Note: the PDK is modified. The flow below ran on IHP SG13G2 with a modified .lib file, in which the cells' delays, pin capacitances and power were randomly rescaled. The results are therefore not those of the original IHP SG13G2. The other PDK files (.lef, .gds, wire RC) are unchanged.

File: src/rtl/simon_key_sched.sv
// simon_key_sched: round-key generator for Simon 64/128.
// Holds a 4-word key shift register and expands k(i+4) on each accepted
// valid/ready handshake. It drives the external z-sequence generator
// (zg_start / zg_compute) and consumes its z bit.
// Optional feature macro: SIMON_KS_REWIND_EN adds a `rewind` input and a
// shadow copy of the last loaded key, so the schedule can restart without
// presenting the key again.
module simon_key_sched #(
    parameter int N = 32,
    parameter int M = 4,
    parameter int T = 44
) (
    input  logic           clk,
    input  logic           rst,
    input  logic [N*M-1:0] key_in,
    input  logic           key_load,
`ifdef SIMON_KS_REWIND_EN
    input  logic           rewind,
`endif
    input  logic           rk_ready,
    output logic           rk_valid,
    output logic [N-1:0]   rk,
    output logic [5:0]     rk_idx,
    output logic           busy,
    output logic           done,
    output logic           zg_start,
    output logic           zg_compute,
    input  logic           zg_z
);

    typedef enum logic [1:0] {IDLE, RUN, DONE} state_t;

    state_t              state;
    logic [M-1:0][N-1:0] kreg;      // kreg[0] is the current round key
    logic [5:0]          idx;
    logic                fire;
    logic                load_go;
    logic [M-1:0][N-1:0] load_key;
    logic [N-1:0]        tmp0;
    logic [N-1:0]        tmp;
    logic [N-1:0]        knew;

`ifdef SIMON_KS_REWIND_EN
    logic [M-1:0][N-1:0] shadow;
    logic                rewind_go;

    // Remember the most recently loaded master key for later rewinds
    always_ff @(posedge clk or posedge rst) begin
        if (rst)
            shadow <= '0;
        else if (key_load)
            shadow <= key_in;
    end

    // A fresh key_load takes priority; rewind is meaningless before any load
    assign rewind_go = rewind & ~key_load & (state != IDLE);
    assign load_go   = key_load | rewind_go;
    assign load_key  = key_load ? key_in : shadow;
`else
    assign load_go   = key_load;
    assign load_key  = key_in;
`endif

    assign rk_valid   = (state == RUN);
    assign busy       = (state == RUN);
    assign done       = (state == DONE);
    assign rk         = kreg[0];
    assign rk_idx     = idx;
    assign fire       = rk_valid & rk_ready;

    // The z generator restarts with every (re)load and advances on every
    // accepted key, including the final four whose expansion is discarded.
    assign zg_start   = load_go;
    assign zg_compute = fire & ~load_go;

    // Key expansion: tmp = ROR3(k[i+3]) ^ k[i+1]; tmp ^= ROR1(tmp);
    // new = ~k[i] ^ tmp ^ z ^ 3
    assign tmp0 = {kreg[M-1][2:0], kreg[M-1][N-1:3]} ^ kreg[1];
    assign tmp  = tmp0 ^ {tmp0[0], tmp0[N-1:1]};
    assign knew = ~kreg[0] ^ tmp ^ N'(zg_z) ^ N'(3);

    // Schedule FSM: load/restart, shift-and-expand on handshake, stop after T keys
    always_ff @(posedge clk or posedge rst) begin
        if (rst) begin
            state <= IDLE;
            kreg  <= '0;
            idx   <= '0;
        end else if (load_go) begin
            state <= RUN;
            kreg  <= load_key;
            idx   <= '0;
        end else if (fire) begin
            kreg <= {knew, kreg[M-1:1]};
            idx  <= idx + 6'd1;
            if (idx == 6'(T - 1))
                state <= DONE;
        end
    end

endmodule

File: config.mk
export PLATFORM = ihp-sg13g2
export DESIGN_NAME = simon_key_sched
export DESIGN_NICKNAME = d
export VERILOG_FILES = /design/src/rtl/simon_key_sched.sv
export SDC_FILE = /design/constraint.sdc
export NUM_CORES = 1
export LEC_CHECK = 0
export BUFFER_PORTS_ARGS = -buffer_cell sg13g2_buf_4
export CAP_MARGIN = 15
export CORE_MARGIN = 20
export CORE_UTILIZATION = 51
export CTS_CLUSTER_DIAMETER = 50
export CTS_CLUSTER_SIZE = 4
export DETAILED_ROUTE_END_ITERATION = 12
export LIB_FILES = /design/modified/sg13g2_stdcell_typ_1p20V_25C.lib
export PLACE_DENSITY = 0.82
export SYNTH_ARGS = -nofsm -noshare
export SYNTH_HDL_FRONTEND = slang
export SYNTH_SLANG_ARGS = --single-unit
File: constraint.sdc
create_clock -name clk -period 1.7 [get_ports clk]
set_input_delay 0.17 -clock clk [delete_from_list [all_inputs] [get_ports clk]]
set_output_delay 0.17 -clock clk [all_outputs]
set_load 0.1 [all_outputs]
File: ihp-sg13g2_excerpts/config.mk
# Excerpt of ihp-sg13g2/config.mk
# The design's config.mk overrides what is set with ?=.
export DONT_USE_CELLS += \
sg13g2_lgcp_1 \
sg13g2_sighold \
sg13g2_slgcp_1 \
sg13g2_dfrbp_2
export MIN_ROUTING_LAYER    ?= Metal2
export MAX_ROUTING_LAYER    ?= Metal5
File: ihp-sg13g2_excerpts/tech.lef
# Excerpt of ihp-sg13g2/lef/sg13g2_tech.lef
LAYER Metal1
  TYPE ROUTING ;
  DIRECTION HORIZONTAL ;
  PITCH 0.42 ;
  WIDTH 0.16 ;
END Metal1
LAYER Metal2
  TYPE ROUTING ;
  DIRECTION VERTICAL ;
  PITCH 0.48 ;
  WIDTH 0.20 ;
END Metal2
LAYER Metal3
  TYPE ROUTING ;
  DIRECTION HORIZONTAL ;
  PITCH 0.42 ;
  WIDTH 0.20 ;
END Metal3
LAYER Metal4
  TYPE ROUTING ;
  DIRECTION VERTICAL ;
  PITCH 0.48 ;
  WIDTH 0.20 ;
END Metal4
LAYER Metal5
  TYPE ROUTING ;
  DIRECTION HORIZONTAL ;
  PITCH 0.42 ;
  WIDTH 0.20 ;
END Metal5
# Excerpt of ihp-sg13g2/lef/sg13g2_stdcell.lef
SITE CoreSite
  CLASS CORE ;
  SIZE 0.48 BY 3.78 ;
END CoreSite
File: ihp-sg13g2_excerpts/setRC.tcl
# Excerpt of ihp-sg13g2/setRC.tcl
# Resistance in kohm and capacitance in pF, per um of wire. Final timing uses extracted values instead.
set_layer_rc -layer Metal2 -resistance 2.53519E-03 -capacitance 1.69121E-04
set_layer_rc -layer Metal3 -resistance 1.54329E-03 -capacitance 1.82832E-04
set_layer_rc -layer Metal4 -resistance 6.31424E-04 -capacitance 1.66454E-04
set_layer_rc -layer Metal5 -resistance 6.84051E-04 -capacitance 8.57431E-05
set_wire_rc -signal -resistance 2.07259E-03 -capacitance 1.73072E-04
set_wire_rc -clock -resistance 2.48603E-03 -capacitance 1.44812E-04
File: ihp-sg13g2_excerpts/modified/cells.lib
/* modified .lib: these are not the original PDK's values */
/* An excerpt, not the whole library; the values are the modified ones that the flow read. Cells:
   for some kinds of gate, the type with the most instances after synthesis (run 1). Some cells of
   the worst setup path after layout (run 1) are included. Delay tables are given for some arcs of
   that path, cut to the rows and columns near its slews and loads. The other tables are samples,
   cut to their first index points. Other cells, attributes and tables are omitted. */
/* /design/modified/sg13g2_stdcell_typ_1p20V_25C.lib (modified) */
library (sg13g2_stdcell_typ_1p20V_25C) {
  delay_model : table_lookup;
  capacitive_load_unit (1,pf);
  leakage_power_unit : "1pW";
  time_unit : "1ns";
  voltage_unit : "1V";
  nom_voltage : 1.2;
  power_lut_template (POWER_7x7ds1) {
    variable_1 : input_transition_time;
    variable_2 : total_output_net_capacitance;
  }
  lu_table_template (TIMING_DELAY_7x7ds1) {
    variable_1 : input_net_transition;
    variable_2 : total_output_net_capacitance;
  }
  power_lut_template (passive_POWER_7x1ds1) {
    variable_1 : input_transition_time;
  }
  cell (sg13g2_a22oi_1) {
    area : 10.8486;
    cell_leakage_power : 108.315;
    pin (Y) {
      direction : "output";
      function : "!((A1*A2)+(B1*B2))";
      timing () {
        related_pin : "A1";
        timing_sense : negative_unate;
        timing_type : combinational;
        cell_rise (TIMING_DELAY_7x7ds1) {
          index_1 ("0.0186, 0.0966, 0.174");
          index_2 ("0.001, 0.0234");
          values ( \
            "0.0383935, 0.13174", \
            "0.0582399, 0.155388", \
            "0.0700419, 0.175071" \
          );
        }
      }
    }
    pin (A1) {
      direction : "input";
      capacitance : 0.00297947;
      rise_capacitance : 0.00295735;
      fall_capacitance : 0.00300158;
    }
    pin (A2) {
      direction : "input";
      capacitance : 0.00297186;
      rise_capacitance : 0.00302118;
      fall_capacitance : 0.00292256;
    }
    pin (B1) {
      direction : "input";
      capacitance : 0.00291636;
      rise_capacitance : 0.00304805;
      fall_capacitance : 0.00278467;
    }
    pin (B2) {
      direction : "input";
      capacitance : 0.00289477;
      rise_capacitance : 0.00295564;
      fall_capacitance : 0.00283392;
    }
  }
  cell (sg13g2_buf_1) {
    area : 7.2576;
    cell_leakage_power : 47.4363;
    pin (X) {
      direction : "output";
      function : "A";
      timing () {
        related_pin : "A";
        timing_sense : positive_unate;
        timing_type : combinational;
        cell_fall (TIMING_DELAY_7x7ds1) {
          index_1 ("0.0186, 0.0966, 0.174");
          index_2 ("0.001, 0.0234, 0.039, 0.0648");
          values ( \
            "0.0363618, 0.0744448, 0.0985141, 0.138116", \
            "0.0589821, 0.0980738, 0.122189, 0.161822", \
            "0.0727405, 0.11279, 0.13698, 0.176719" \
          );
        }
      }
    }
    pin (A) {
      direction : "input";
      capacitance : 0.0028066;
      rise_capacitance : 0.00284299;
      fall_capacitance : 0.00277022;
    }
  }
  cell (sg13g2_dfrbpq_1) {
    area : 48.9888;
    cell_leakage_power : 193.996;
    pin (Q) {
      direction : "output";
      function : "IQ";
      timing () {
        related_pin : "CLK";
        timing_sense : non_unate;
        timing_type : rising_edge;
        cell_rise (TIMING_DELAY_7x7ds1) {
          index_1 ("0.0186, 0.0966, 0.174");
          index_2 ("0.001, 0.0234");
          values ( \
            "0.126613, 0.17946", \
            "0.157045, 0.210359", \
            "0.177837, 0.231053" \
          );
        }
      }
    }
    pin (CLK) {
      direction : "input";
      capacitance : 0.00252041;
      rise_capacitance : 0.00270211;
      fall_capacitance : 0.00230842;
      internal_power () {
        rise_power (passive_POWER_7x1ds1) {
          index_1 ("0.0186, 0.0966, 0.174");
          values ( \
            "0.0110468, 0.0106605, 0.0106869" \
          );
        }
      }
    }
    pin (D) {
      direction : "input";
      capacitance : 0.00129185;
      rise_capacitance : 0.00128267;
      fall_capacitance : 0.00130105;
    }
    pin (RESET_B) {
      direction : "input";
      capacitance : 0.00462886;
      rise_capacitance : 0.0046379;
      fall_capacitance : 0.00462133;
    }
    ff (IQ,IQN) {
      clear : "RESET_B'";
      clocked_on : "CLK";
      next_state : "D";
    }
  }
  cell (sg13g2_inv_1) {
    area : 5.4432;
    cell_leakage_power : 28.9815;
    pin (Y) {
      direction : "output";
      function : "!(A)";
      timing () {
        related_pin : "A";
        timing_sense : negative_unate;
        timing_type : combinational;
        cell_rise (TIMING_DELAY_7x7ds1) {
          index_1 ("0.0186, 0.0966, 0.174");
          index_2 ("0.001, 0.0234");
          values ( \
            "0.0146009, 0.0602768", \
            "0.0282817, 0.0904391", \
            "0.0351161, 0.114331" \
          );
        }
      }
    }
    pin (A) {
      direction : "input";
      capacitance : 0.00298215;
      rise_capacitance : 0.00303597;
      fall_capacitance : 0.00292834;
    }
  }
  cell (sg13g2_mux2_1) {
    area : 18.144;
    cell_leakage_power : 157.657;
    pin (X) {
      direction : "output";
      function : "(!S*A0)+(S*A1)";
      timing () {
        related_pin : "A0";
        timing_sense : positive_unate;
        timing_type : combinational;
        cell_rise (TIMING_DELAY_7x7ds1) {
          index_1 ("0.0186, 0.0966, 0.174");
          index_2 ("0.001, 0.0234, 0.039");
          values ( \
            "0.0886492, 0.167891, 0.2177", \
            "0.128499, 0.208114, 0.258031", \
            "0.155616, 0.236233, 0.286311" \
          );
        }
      }
      internal_power () {
        related_pin : "S";
        rise_power (POWER_7x7ds1) {
          index_1 ("0.0186, 0.0966");
          index_2 ("0.001, 0.0234");
          values ( \
            "0.0058999, 0.00614729", \
            "0.00584053, 0.00607537" \
          );
        }
      }
    }
    pin (A0) {
      direction : "input";
      capacitance : 0.00258591;
      rise_capacitance : 0.0026254;
      fall_capacitance : 0.00254641;
    }
    pin (A1) {
      direction : "input";
      capacitance : 0.00268269;
      rise_capacitance : 0.00272202;
      fall_capacitance : 0.00264336;
    }
    pin (S) {
      direction : "input";
      capacitance : 0.00469679;
      rise_capacitance : 0.00473983;
      fall_capacitance : 0.00465375;
    }
  }
  cell (sg13g2_nand2_1) {
    area : 7.2576;
    cell_leakage_power : 60.9342;
    pin (Y) {
      direction : "output";
      function : "!(A*B)";
    }
    pin (A) {
      direction : "input";
      capacitance : 0.00303023;
      rise_capacitance : 0.00307402;
      fall_capacitance : 0.00298643;
    }
    pin (B) {
      direction : "input";
      capacitance : 0.00312703;
      rise_capacitance : 0.00325083;
      fall_capacitance : 0.00300321;
    }
  }
  cell (sg13g2_nand2b_1) {
    area : 9.072;
    pin (Y) {
      direction : "output";
      function : "!(!A_N*B)";
      timing () {
        related_pin : "A_N";
        timing_sense : positive_unate;
        timing_type : combinational;
        cell_fall (TIMING_DELAY_7x7ds1) {
          index_1 ("0.0186, 0.0966");
          index_2 ("0.001, 0.0234");
          values ( \
            "0.0482407, 0.122188", \
            "0.0730407, 0.147445" \
          );
        }
      }
    }
    pin (A_N) {
      direction : "input";
      capacitance : 0.00235429;
      rise_capacitance : 0.00238571;
      fall_capacitance : 0.00232287;
    }
    pin (B) {
      direction : "input";
      capacitance : 0.00317664;
      rise_capacitance : 0.0033009;
      fall_capacitance : 0.00305239;
    }
  }
  cell (sg13g2_nand3b_1) {
    area : 12.7008;
    pin (Y) {
      direction : "output";
      function : "!(!A_N*B*C)";
      timing () {
        related_pin : "A_N";
        timing_sense : positive_unate;
        timing_type : combinational;
        cell_rise (TIMING_DELAY_7x7ds1) {
          index_1 ("0.0186, 0.0966");
          index_2 ("0.001, 0.0234, 0.039");
          values ( \
            "0.0422791, 0.092015, 0.125381", \
            "0.0680272, 0.11825, 0.151729" \
          );
        }
      }
      timing () {
        related_pin : "C";
        timing_sense : negative_unate;
        timing_type : combinational;
        cell_fall (TIMING_DELAY_7x7ds1) {
          index_1 ("0.0186, 0.0966");
          index_2 ("0.0234, 0.039");
          values ( \
            "0.151159, 0.222935", \
            "0.174752, 0.246913" \
          );
        }
      }
    }
    pin (A_N) {
      direction : "input";
      capacitance : 0.00233369;
      rise_capacitance : 0.00236515;
      fall_capacitance : 0.00230222;
    }
    pin (B) {
      direction : "input";
      capacitance : 0.00312174;
      rise_capacitance : 0.00323273;
      fall_capacitance : 0.00301075;
    }
    pin (C) {
      direction : "input";
      capacitance : 0.00313933;
      rise_capacitance : 0.00326671;
      fall_capacitance : 0.00301196;
    }
  }
  cell (sg13g2_nor3_1) {
    area : 9.072;
    cell_leakage_power : 45.6404;
    pin (Y) {
      direction : "output";
      function : "!(A+B+C)";
      timing () {
        related_pin : "C";
        timing_sense : negative_unate;
        timing_type : combinational;
        cell_rise (TIMING_DELAY_7x7ds1) {
          index_1 ("0.0186, 0.0966, 0.174");
          index_2 ("0.001, 0.0234");
          values ( \
            "0.0423269, 0.197045", \
            "0.0615446, 0.219696", \
            "0.0742262, 0.243048" \
          );
        }
      }
    }
    pin (A) {
      direction : "input";
      capacitance : 0.00270988;
      rise_capacitance : 0.00267312;
      fall_capacitance : 0.00274664;
    }
    pin (B) {
      direction : "input";
      capacitance : 0.00272003;
      rise_capacitance : 0.00271139;
      fall_capacitance : 0.00272869;
    }
    pin (C) {
      direction : "input";
      capacitance : 0.00260888;
      rise_capacitance : 0.00267856;
      fall_capacitance : 0.00253921;
    }
  }
  cell (sg13g2_or3_1) {
    area : 12.7008;
    cell_leakage_power : 74.373;
    pin (X) {
      direction : "output";
      function : "(A+B+C)";
      timing () {
        related_pin : "A";
        timing_sense : positive_unate;
        timing_type : combinational;
        cell_rise (TIMING_DELAY_7x7ds1) {
          index_1 ("0.0186, 0.0966");
          index_2 ("0.001, 0.0234");
          values ( \
            "0.0464806, 0.0951818", \
            "0.0759182, 0.124903" \
          );
        }
      }
    }
    pin (A) {
      direction : "input";
      capacitance : 0.00308713;
      rise_capacitance : 0.00309972;
      fall_capacitance : 0.00307456;
    }
    pin (B) {
      direction : "input";
      capacitance : 0.00300788;
      rise_capacitance : 0.00305161;
      fall_capacitance : 0.00296415;
    }
    pin (C) {
      direction : "input";
      capacitance : 0.00285967;
      rise_capacitance : 0.00297427;
      fall_capacitance : 0.00274507;
    }
  }
  cell (sg13g2_xnor2_1) {
    area : 14.5152;
    cell_leakage_power : 79.8545;
    pin (Y) {
      direction : "output";
      function : "!(A^B)";
      timing () {
        related_pin : "A";
        timing_sense : non_unate;
        timing_type : combinational;
        cell_rise (TIMING_DELAY_7x7ds1) {
          index_1 ("0.0186, 0.0966");
          index_2 ("0.001, 0.0234");
          values ( \
            "0.0364454, 0.124898", \
            "0.0548983, 0.146451" \
          );
        }
      }
      internal_power () {
        related_pin : "B";
        rise_power (POWER_7x7ds1) {
          index_1 ("0.0186, 0.0966, 0.174");
          index_2 ("0.001, 0.0234");
          values ( \
            "0.00692055, 0.00689179", \
            "0.0066272, 0.00676435", \
            "0.00663205, 0.00677648" \
          );
        }
      }
    }
    pin (A) {
      direction : "input";
      capacitance : 0.00562179;
      rise_capacitance : 0.00565498;
      fall_capacitance : 0.0055886;
    }
    pin (B) {
      direction : "input";
      capacitance : 0.00508831;
      rise_capacitance : 0.00510961;
      fall_capacitance : 0.00506701;
    }
  }
}
The following results are with the modified .lib, not the original.
* The excerpt's cells in the synthesized netlist (run 1)
** Instances and area
- mux2_1 :: count 201, area 3646.9 um^2
- dfrbpq_1 :: count 136, area 6662.5 um^2
- xnor2_1 :: count 64, area 929.0 um^2
- nor3_1 :: count 49, area 444.5 um^2
- buf_1 :: count 49, area 355.6 um^2
- nand2_1 :: count 33, area 239.5 um^2
- a22oi_1 :: count 32, area 347.2 um^2
- nand3b_1 :: count 24, area 304.8 um^2
- nand2b_1 :: count 23, area 208.7 um^2
- inv_1 :: count 6, area 32.7 um^2
- or3_1 :: count 5, area 63.5 um^2
- types not in the excerpt (12) :: count 92, area 1072.3 um^2
- total :: count 714, area 14307.1 um^2

* Cell delays on the worst setup path of the routed design (run 1)
Loads are pin plus wire capacitance. Wire resistance can move a delay away from a plain table lookup.
** Launch
- Path type :: register to register
- Clock arrival at the launching flip-flop :: 0.2666 ns
** Arcs
- dfrbpq_1 :: pins CLK to Q, edge in and out rise to rise, input wire delay 0.0000 ns, input transition 0.0159 ns, fanout 4, load 0.0223 pF, cell delay 0.1756 ns, arrival at the output 0.4423 ns
- nand3b_1 :: pins C to Y, edge in and out rise to fall, input wire delay 0.0005 ns, input transition 0.0791 ns, fanout 6, load 0.0285 pF, cell delay 0.1927 ns, arrival at the output 0.6354 ns
- buf_2 :: pins A to X, edge in and out fall to fall, input wire delay 0.0003 ns, input transition 0.1943 ns, fanout 6, load 0.0410 pF, cell delay 0.1250 ns, arrival at the output 0.7607 ns
- buf_1 :: pins A to X, edge in and out fall to fall, input wire delay 0.0017 ns, input transition 0.0548 ns, fanout 8, load 0.0501 pF, cell delay 0.1256 ns, arrival at the output 0.8881 ns
- buf_1 :: pins A to X, edge in and out fall to fall, input wire delay 0.0007 ns, input transition 0.1101 ns, fanout 5, load 0.0166 pF, cell delay 0.0887 ns, arrival at the output 0.9775 ns
- buf_1 :: pins A to X, edge in and out fall to fall, input wire delay 0.0001 ns, input transition 0.0422 ns, fanout 8, load 0.0381 pF, cell delay 0.1040 ns, arrival at the output 1.0815 ns
- nand2b_1 :: pins A_N to Y, edge in and out fall to fall, input wire delay 0.0007 ns, input transition 0.0850 ns, fanout 1, load 0.0064 pF, cell delay 0.0873 ns, arrival at the output 1.1695 ns
- nor3_1 :: pins C to Y, edge in and out fall to rise, input wire delay 0.0001 ns, input transition 0.0437 ns, fanout 1, load 0.0056 pF, cell delay 0.0805 ns, arrival at the output 1.2501 ns
- nand3b_1 :: pins A_N to Y, edge in and out rise to rise, input wire delay 0.0001 ns, input transition 0.0836 ns, fanout 1, load 0.0018 pF, cell delay 0.0654 ns, arrival at the output 1.3157 ns
** End of the path
- Arrival time :: 1.3157 ns
- Data required time :: 1.8692 ns
- Setup slack :: 0.5535 ns

The following results are with the modified .lib, not the original.
==> results of run 1 <==
-- synth_stat cells --
cell type and instances:
xnor2_1 64, nor2b_1 33, buf_4 8, buf_1 49, buf_16 4, or3_1 5
nand3_1 2, nand4_1 5, buf_2 19, inv_1 6, a22oi_1 32, a21oi_1 1
nor3_1 49, nor2_1 10, mux2_1 201, nand3b_1 24, nor4_1 1, buf_8 1
dfrbpq_1 136, a21o_1 1, nand2_1 33, xor2_1 7, nand2b_1 23
-- layer usage --
metal   GRT usage  routed length [um]  share of wire
Metal2      0.213               15000           0.52
Metal3      0.155               13800           0.47
Metal4          0                 253         0.0087
Metal5          0                   0              0
-- metrics by stage --
stage / cell area [um2] / cells
final: 18200 / 955
after floorplan: 14300 / 714
after detailed placement: 16700 / 898
after global routing: 18200 / 955
after CTS: 18200 / 955
after global placement: 16700 / 898
-- cells by family after synthesis --
group | count (synthesis) | share of synthesized area
multiplexers | 201 | 0.255
AND/OR/NAND/NOR | 185 | 0.120
buffers and inverters | 87 | 0.0616
flip-flops | 136 | 0.466
XOR/XNOR | 71 | 0.0720
AO/OA/AOI/OAI | 34 | 0.0258
-- how the worst max path moves through the flow --
| stage | start | to | slack [ps] |
|---|---|---|---|
| after floorplan | rk_ready | zg_compute | 560 |
| after global placement | key_load | kreg[61]$_DFFE_PP0P_ | 620 |
| final | state[0]$_DFFE_PP0P_ | kreg[115]$_DFFE_PP0P_ | 550 |
| after global routing | state[0]$_DFFE_PP0P_ | kreg[115]$_DFFE_PP0P_ | 490 |
| after detailed placement | rk_ready | kreg[56]$_DFFE_PP0P_ | 550 |
| after CTS | state[0]$_DFFE_PP0P_ | kreg[115]$_DFFE_PP0P_ | 570 |
-- final cells by class --
| cell class | count | share of cell area |
|---|---|---|
| repair buffers | 265 | 0.176 |
| flip-flops and latches | 136 | 0.365 |
| multi-input cells | 491 | 0.371 |
| clock buffers | 57 | 0.0857 |
| inverters | 6 | 0.00189 |
-- placed cells by master (no fill, tap or decap) --
cell,instances
nor4_1,1
xnor2_1,64
nand2_1,33
inv_1,5
nand3b_1,24
nand3_1,2
or3_1,5
buf_16,16
buf_1,92
nor2b_1,33
dfrbpq_1,136
nor2_1,10
inv_2,1
xor2_1,7
buf_8,33
nor3_1,49
nand4_1,5
nand2b_1,23
a21oi_1,1
buf_2,5
a22oi_1,32
mux2_1,201
buf_4,176
a21o_1,1
-- report_power, final --
| group | total [uW] | switching [uW] | internal (uW) |
|---|---|---|---|
| sequential | 5240 | 304 | 4940 |
| combinational | 2010 | 1080 | 929 |
| clock | 4450 | 1250 | 3200 |
-- state kept, by name, summed over array words and instances, names as in the netlist --
register	count
kreg	96
rk	32
rk_idx	6
state	2
-- worst max-delay path, stage by stage, from the launching register on --
cell	delay (ps)
dfrbpq_1	180
nand3b_1	190
buf_2	120
buf_1	130
buf_1	90
buf_1	100
nand2b_1	90
nor3_1	80
nand3b_1	70
==> run summary, run 1 <==
Well Taps: 0
Setup violations, final: 0
worst reg2reg path startpoint: state[0]$_DFFE_PP0P_
outcome: finished with violations
WHS: 67.0 ps
H-Tree Depth: 5
total CTS buffers: 49
routed vias: 5740
vias per cell: 6.01
Skew-Pair Late Insertion Delay: 270 ps
r2r endpoint: kreg[115]$_DFFE_PP0P_
synthesis-stage register bit count: 136
hold endpoint: kreg[107]$_DFFE_PP0P_
Setup WS post-layout: 553 ps
CTS clk-pin slew, worst paths: 20 ps
Peak supply drop: 9.08 mV
Synth top area share: 0.466
postcts setup bufs: 0
synth unique cells: 23
most area-hungry cell type in the Yosys netlist: dfrbpq_1
Die W: 208 um
Sequential cell area: 0.00666 mm2
CTS tree: built
synth warn: 1
Static Leak: 0.357 uW
share of post-route cells with drive strength above 1: 0.242
Max Transition Viols Final: 0
Die Area: 0.0431 mm2
RSZ-0062 raised after global routing: false
cell row count: 43
Hold Path Class: input pin to flop
CP required: 1870 ps
Avg WL per Cell: 30.5 um
residual antenna-violating net count after detailed routing: 0
Gate Count Post-Synth: 714
DP Wirelength: 22.9 mm
Synthesized Nets: 847
Max FO, Critical Path: 8
drt total wl: 29.1 mm
Synth area leaders: dfrbpq_1 47%, mux2_1 25%, xnor2_1 6.5%
# hold bufs at CTS: 0
slew of the pin with the lowest slew margin: 300 ps
Synth Area per Inst: 20.0 um2
max cap viols: 0
number of global-route vias before repair: 6255
Filler Cell Count: 1223
total grt overflow: 0
Max clock buf depth: 3
final clock skew: 11.5 ps
Mapped Area: 0.0143 mm2
R2R cell count: 8
arrival time at the worst endpoint: 1320 ps
total track usage: 0.0907
fin util: 0.672
Layout Nets: 1082
I/O pin count: 176
pins over their fanout limit: 1
Sum Neg Setup Slack: 0 ps
Design Power: 11700 uW
n_diodes: 0
GPL Wtd Cong: 0.549
r2r setup slk: 550 ps
Crit. End Element: flop
Power Density: 642 mW/mm2
Clock Sinks: 136
Root Buffer Master: buf_8
Detailed Route Iter0 Violations: 241
Max Fclk: 872 MHz
Port Buffer Count: 175
core region area: 0.0272 mm2
WHS Path Cells: 3
CTS-repair resized insts: 0
initial antenna violation count: 0
pin count of the biggest net entering global routing: 17
Syn-to-layout area delta: 27.4%
worst slack at placement: 555 ps
hold_sp: key_in[107]
Max-slew headroom: 0.880
sequential cell area fraction in the yosys report: 0.466
multi-input logic area: 0.00676 mm2
first-pass GRT wire length: 43.9 mm
TritonRoute pass-1 iters: 4
CP Launch Type: flop
critical path type: flop to flop
die height: 208 um
Fin. Hold Viols: 0
violated checks: fanout limit
final worst path period need: 1150 ps
starting density of the core: 0.527
fin crit share: 0.674
# DRC: 0
(Power assumes the default switching activity.)
==> run 2, diff against run 1 <==
Settings changed: ABC_AREA set to 1, CORE_UTILIZATION 51 to 55, PLACE_DENSITY 0.82 to 0.85.
Clock period 1.7 ns to 1.2 ns, I/O delays scaled along.
The following results are with the modified .lib, not the original.
==> run summary, run 2 <==
Hold Path Class: input pin to flop (unchanged)
Critical Path Sink: zg_compute (was kreg[115]$_DFFE_PP0P_)
critical path type: flop to output pin (was flop to flop)
R2R cell count: 6 (was 8)
critical path, cell by cell: nand3_1 > nor2_2 > buf_1 > buf_4 (was nand3b_1 > buf_2 > buf_1 > buf_1 > buf_1 > nand2b_1 > nor3_1 > nand3b_1)
top_reg_cell synth: dfrbpq_1 (unchanged)
total CTS buffers: 49 (unchanged)
# DRC: 0 (unchanged)
starting density of the core: 0.576 (was 0.527)
Synth top area share: 0.513 (was 0.466)
r2r setup slk: 220 ps (was 550 ps)
CP Launch Type: flop (unchanged)
CTS tree: built (unchanged)
vias per cell: 5.89 (was 6.01)
pin count of the biggest net entering global routing: 17 (unchanged)
kind of cell adding the most delay to the critical path: simple AND/OR/NAND/NOR gates (was buffers and inverters)
Max-slew headroom: 0.935 (was 0.880)
Static Leak: 0.243 uW (was 0.357 uW)
Setup violations, final: 0 (unchanged)
Mapped Area: 0.0130 mm2 (was 0.0143 mm2)
Well Taps: 0 (unchanged)
Layout Nets: 1196 (was 1082)
count leader, synth: nand2_1 (was mux2_1)
Peak supply drop: 15.5 mV (was 9.08 mV)
Syn-to-layout area delta: 31.9% (was 27.4%)
Metal2 Usage GRT: 0.267 (was 0.213)
GPL Wtd Cong: 0.552 (was 0.549)
drt total wl: 30.0 mm (was 29.1 mm)
Die W: 194 um (was 208 um)
r2r endpoint: rk[26]$_DFFE_PP0P_ (was kreg[115]$_DFFE_PP0P_)
Max clock buf depth: 3 (unchanged)
first-pass GRT wire length: 45.5 mm (was 43.9 mm)
Metal4 Track Usage GR: 0.000720 (was 0)
Critical path origin: state[0]$_DFFE_PP0P_ (unchanged)
Max FO, Critical Path: 8 (unchanged)
critical path's slowest cell: dfrbpq_1 (was nand3b_1)
share of post-route cells with drive strength above 1: 0.223 (was 0.242)
Port Buffer Count: 175 (unchanged)
synthesis-stage register bit count: 136 (unchanged)
Crit path depth: 4 (was 8)
Clock Sinks: 136 (unchanged)
synth unique cells: 21 (was 23)
most common cell after layout, fill and taps aside: nand2_1 (was mux2_1)
GR peak layer: Metal2 (unchanged)
Synthesized Nets: 934 (was 847)
cell row count: 39 (was 43)
sequential cell area fraction in the yosys report: 0.513 (was 0.466)
die height: 194 um (was 208 um)
Skew-Pair Late Insertion Delay: 250 ps (was 270 ps)
most flop-heavy register: kreg (unchanged)
outcome: finished with violations (unchanged)
synth cell count leaders: 259 x nand2_1, 136 x dfrbpq_1, 77 x xnor2_1 (was 201 x mux2_1, 136 x dfrbpq_1, 64 x xnor2_1)
CTS clk-pin slew, worst paths: 20 ps (about the same)
Synth area leaders: dfrbpq_1 51%, nand2_1 14%, xnor2_1 8.6% (was dfrbpq_1 47%, mux2_1 25%, xnor2_1 6.5%)
GRT Metal3 Usage: 0.168 (was 0.155)
fin crit share: 0.926
final clock skew: 4.27 ps (was 11.5 ps)
Max Transition Viols Final: 0 (unchanged)
slew of the pin with the lowest slew margin: 163 ps (was 300 ps)
total grt overflow: 0 (unchanged)
largest stage delay on the critical path: 160 ps (was 190 ps)
Gate Count Post-Synth: 801 (was 714)
CP Buf/Inv Count: 2 (was 4)
worst reg2reg path startpoint: state[0]$_DFFE_PP0P_ (unchanged)
total track usage: 0.106 (was 0.0907)
pins over their fanout limit: 1 (unchanged)
Power Density: 950 mW/mm2 (was 642 mW/mm2)
n_diodes: 0 (unchanged)
Crit. End Element: output pin (was flop)
final worst path period need: 1110 ps
Detailed Route Iter0 Violations: 329 (was 241)
initial antenna violation count: 0 (unchanged)
residual antenna-violating net count after detailed routing: 0 (unchanged)
most frequent cells in the layout: 259 x nand2_1, 176 x buf_4, 136 x dfrbpq_1 (was 201 x mux2_1, 176 x buf_4, 136 x dfrbpq_1)
Max Fclk: 900 MHz
Root Buffer Master: buf_8 (unchanged)
CP required: 1080 ps (was 1870 ps)
max reg flops: 96 (unchanged)
max cap viols: 0 (unchanged)
number of global-route vias before repair: 6527 (was 6255)
most area-hungry cell type in the Yosys netlist: dfrbpq_1 (unchanged)
Avg WL per Cell: 28.1 um (was 30.5 um)
synth warn: 1 (unchanged)
Design Power: 16300 uW (was 11700 uW)
postcts setup bufs: 0 (unchanged)
DP Wirelength: 22.5 mm (was 22.9 mm)
violated checks: fanout limit (unchanged)
RSZ-0062 raised after global routing: false (unchanged)
arrival time at the worst endpoint: 990 ps (was 1320 ps)
core region area: 0.0226 mm2 (was 0.0272 mm2)
WHS: 11.5 ps (was 67.0 ps)
routed vias: 6296 (was 5740)
TritonRoute pass-1 iters: 4 (unchanged)
I/O pin count: 176 (unchanged)
H-Tree Depth: 5 (unchanged)
Die Area: 0.0375 mm2 (was 0.0431 mm2)
Synth Area per Inst: 16.2 um2 (was 20.0 um2)
Sum Neg Setup Slack: 0 ps (unchanged)
Fin. Hold Viols: 0 (unchanged)
[run 2: cell count changes in the layout (fill, tap and decap cells not counted), moves of 13 or more]
cell           delta
nand3_1          +66
dlygate4sd3_1    +21
nand2_1         +226
nand3b_1         -24
inv_1            +34
nor2b_1          -33
mux2_1          -201
a22oi_1          +32
xor2_1           +13
xnor2_1          +13
o21ai_1          +34
nand2b_1         -22
nor3_1           -42
[run 2: cells by family (layout without fill, tap and decap cells)]
logic type,count (synthesis),count (layout),synth area share
flip-flops,136,136,0.513
AND/OR/NAND/NOR,345,345,0.204
XOR/XNOR,97,97,0.108
buffers and inverters,121,389,0.0952
AO/OA/AOI/OAI,102,102,0.0802
[run 2: stage by stage]
| step | worst slack, ps | util | instances | area (um2) |
|---|---|---|---|---|
| 6_report | 88.7 | 0.760 | 1069 | 17200 |
| 4_1_cts | 67.6 | 0.757 | 1065 | 17100 |
| 5_1_grt | 1.99 | 0.760 | 1069 | 17200 |
| 3_5_place_dp | 271 | 0.676 | 991 | 15200 |
| 2_1_floorplan | 115 | - | 801 | 13000 |
| 3_3_place_gp | 302 | 0.676 | 991 | 15200 |
[run 2: worst min path at each step]
stage                                     start  cells past startpoint                    end  slack (ps)
after detailed placement  rk_idx[3]$_DFFE_PP0P_                      2  rk_idx[3]$_DFFE_PP0P_         230
after floorplan                      key_in[34]                      2   kreg[34]$_DFFE_PP0P_         220
after global placement     kreg[93]$_DFFE_PP0P_                      2   kreg[93]$_DFFE_PP0P_         230
final                                key_in[48]                      3   kreg[48]$_DFFE_PP0P_          10
after global routing                 key_in[35]                      3   kreg[35]$_DFFE_PP0P_         0.2
after CTS                            key_in[48]                      3   kreg[48]$_DFFE_PP0P_         0.2
[run 2: layout make-up]
cell class / count / area (um2)
Timing Repair Buffer: 289 / 3580
Fill cell: 906 / 5420
Inverter: 43 / 249
Clock buffer: 57 / 1560
Sequential cell: 136 / 6660
Multi-Input combinational cell: 544 / 5100
[run 2: where the power goes]
| part | internal (uW) | switching, uW |
|---|---|---|
| clock | 4530 | 1790 |
| combinational | 1120 | 1540 |
| sequential | 6920 | 401 |
| total | 12600 | 3730 |
[run 2: layer usage]
layer,routed length [um],vias to the layer above
Metal5,0,-
Metal1,-,3224
Metal3,13400,181
Metal2,15700,2891
Metal4,1030,0
[run 2: worst reg2reg max path: cells and delay by family (launching register included)]
family | cells | stage delay, ps
compound gates | 2 | 140
simple gates | 2 | 300
flops | 1 | 160
buf+inv | 2 | 240
[run 2: what timing repair did]
action,CTS,global route
gates resized for setup,0,0
endpoints found under the hold margin,17,4
hold buffers,17,4
==> run 3, diff against run 2 <==
Settings changed: CAP_MARGIN 15 to not set, PLACE_DENSITY 0.85 to 0.83.
The following results are with the modified .lib, not the original.
==> run summary, run 3 (synthesis results as in run 2) <==
CP Launch Type: flop (unchanged)
Metal3 Wirelength: 13.4 mm (about the same)
CTS clk-pin slew, worst paths: 20 ps (about the same)
Hold Path Class: input pin to flop (unchanged)
CP required: 1080 ps (about the same)
number of global-route vias before repair: 6662 (was 6527)
total track usage: 0.106 (about the same)
critical path's slowest cell: dfrbpq_1 (unchanged)
first-pass GRT wire length: 45.6 mm (was 45.5 mm)
total CTS buffers: 49 (unchanged)
n_diodes: 0 (unchanged)
max cap viols: 0 (unchanged)
Sequential cell area: 0.00666 mm2 (unchanged)
GPL Wtd Cong: 0.547 (was 0.552)
max reg flops: 96 (unchanged)
vias per cell: 5.84 (was 5.89)
# DRC: 0 (unchanged)
violated checks: fanout limit (unchanged)
starting density of the core: 0.576 (unchanged)
top layer in use: Metal4 (unchanged)
total grt overflow: 0 (unchanged)
Max Fclk: 931 MHz (was 900 MHz)
CTS tree: built (unchanged)
routed length on Metal4: 916 um (was 1.03 mm)
Detailed Route Iter0 Violations: 456 (was 329)
share of post-route cells with drive strength above 1: 0.213 (was 0.223)
CTS-repair resized insts: 0 (unchanged)
Peak supply drop: 13.5 mV (was 15.5 mV)
Setup violations, final: 0 (unchanged)
Die Area: 0.0375 mm2 (unchanged)
Sum Neg Setup Slack: 0 ps (unchanged)
most frequent cells in the layout: 259 x nand2_1, 178 x buf_4, 136 x dfrbpq_1 (was 259 x nand2_1, 176 x buf_4, 136 x dfrbpq_1)
H-Tree Depth: 5 (unchanged)
Syn-to-layout area delta: 38.3% (was 31.9%)
TritonRoute pass-1 iters: 4 (unchanged)
Die W: 194 um (unchanged)
Skew-Pair Late Insertion Delay: 260 ps (was 250 ps)
Max-slew headroom: 0.937 (was 0.935)
largest stage delay on the critical path: 160 ps (about the same)
arrival time at the worst endpoint: 950 ps (was 990 ps)
Layout Nets: 1248 (was 1196)
Metal2 WL: 17.2 mm (was 15.7 mm)
Setup WS post-layout: 126 ps (was 88.7 ps)
worst slack at placement: 270 ps (was 271 ps)
drt total wl: 31.5 mm (was 30.0 mm)
R2R cell count: 7 (was 6)
initial antenna violation count: 0 (unchanged)
core region area: 0.0226 mm2 (unchanged)
Avg WL per Cell: 28.1 um (about the same)
die height: 194 um (unchanged)
outcome: finished with violations (unchanged)
Filler Cell Count: 820 (was 906)
pins over their fanout limit: 1 (unchanged)
pin count of the biggest net entering global routing: 17 (unchanged)
critical path type: flop to output pin (unchanged)
multi-input logic area: 0.00510 mm2 (unchanged)
final worst path period need: 1070 ps (was 1110 ps)
Max Transition Viols Final: 0 (unchanged)
Fin. Hold Viols: 0 (unchanged)
I/O pin count: 176 (unchanged)
Root Buffer Master: buf_8 (unchanged)
Crit. End Element: output pin (unchanged)
Max clock buf depth: 3 (unchanged)
routed vias: 6552 (was 6296)
WHS: 18.1 ps (was 11.5 ps)
DP Wirelength: 22.2 mm (was 22.5 mm)
final clock skew: 9.49 ps (was 4.27 ps)
Port Buffer Count: 175 (unchanged)
most common cell after layout, fill and taps aside: nand2_1 (unchanged)
Well Taps: 0 (unchanged)
cell row count: 39 (unchanged)
Static Leak: 0.228 uW (was 0.243 uW)
fin util: 0.796 (was 0.760)
residual antenna-violating net count after detailed routing: 0 (unchanged)
Clock Sinks: 136 (unchanged)
fin crit share: 0.895 (was 0.926)
RSZ-0062 raised after global routing: false (unchanged)
most flop-heavy register: kreg (unchanged)
WHS Path Cells: 3 (unchanged)
slew of the pin with the lowest slew margin: 159 ps (was 163 ps)
Max FO, Critical Path: 7 (was 8)
critical path, cell by cell: nand3_1 > nor2_2 > buf_1 > buf_4 (unchanged)
Power Density: 915 mW/mm2 (was 950 mW/mm2)
run 3: cell count changes in the layout (fill, tap and decap cells not counted):
cell,delta
dlygate4sd3_1,+48
buf_1,+3
buf_4,+2
buf_2,-1
run 3: routing by layer:
layer   vias up  global-route usage
Metal1     3331                   -
Metal2     3050               0.267
Metal3      171               0.169
Metal4        0             0.00120
Metal5        -                   0
run 3: repair_timing:
action                                 CTS  global route
endpoints found under the hold margin   32            37
setup buffers                            0             0
hold buffers                            32            37
run 3: path summary, 6_finish.rpt:
check                                startpoint                     to  slack (ps)
max in group asynchronous                   rst  kreg[100]$_DFFE_PP0P_         780
setup reg to reg           state[0]$_DFFE_PP0P_   kreg[48]$_DFFE_PP0P_         260
min in group asynchronous                   rst   kreg[87]$_DFFE_PP0P_         170
hold / removal                       key_in[50]   kreg[50]$_DFFE_PP0P_          20
hold reg to reg            kreg[71]$_DFFE_PP0P_   kreg[71]$_DFFE_PP0P_         240
setup / recovery           state[0]$_DFFE_PP0P_             zg_compute         130
run 3: layout make-up:
cell class,instances,area share
sequential,136,0.371
multi-input combinational,544,0.284
timing repair buffer,341,0.245
clock buffer,57,0.0869
inverter,43,0.0138
run 3: power by group:
group	internal, uW	total [uW]	switching [uW]
Combinational	1220	2810	1590
Clock	4540	6320	1790
Sequential	6920	7320	401
Total	12700	16400	3780
run 3: metrics by stage:
| stage | area [um2] | power [uW] | std cells |
|---|---|---|---|
| after floorplan | 13000 | 9090 | 801 |
| after global placement | 15300 | 9820 | 995 |
| after detailed placement | 15300 | 9890 | 995 |
| after CTS | 17400 | 16300 | 1084 |
| after global routing | 18000 | 17000 | 1121 |
| final | 18000 | 16400 | 1121 |
run 3: worst max-delay path: cells and delay by family, from the launching register on:
| kind | cells | cell delay (ps) |
|---|---|---|
| buf+inv | 2 | 270 |
| flops | 1 | 160 |
| simple gates | 2 | 260 |
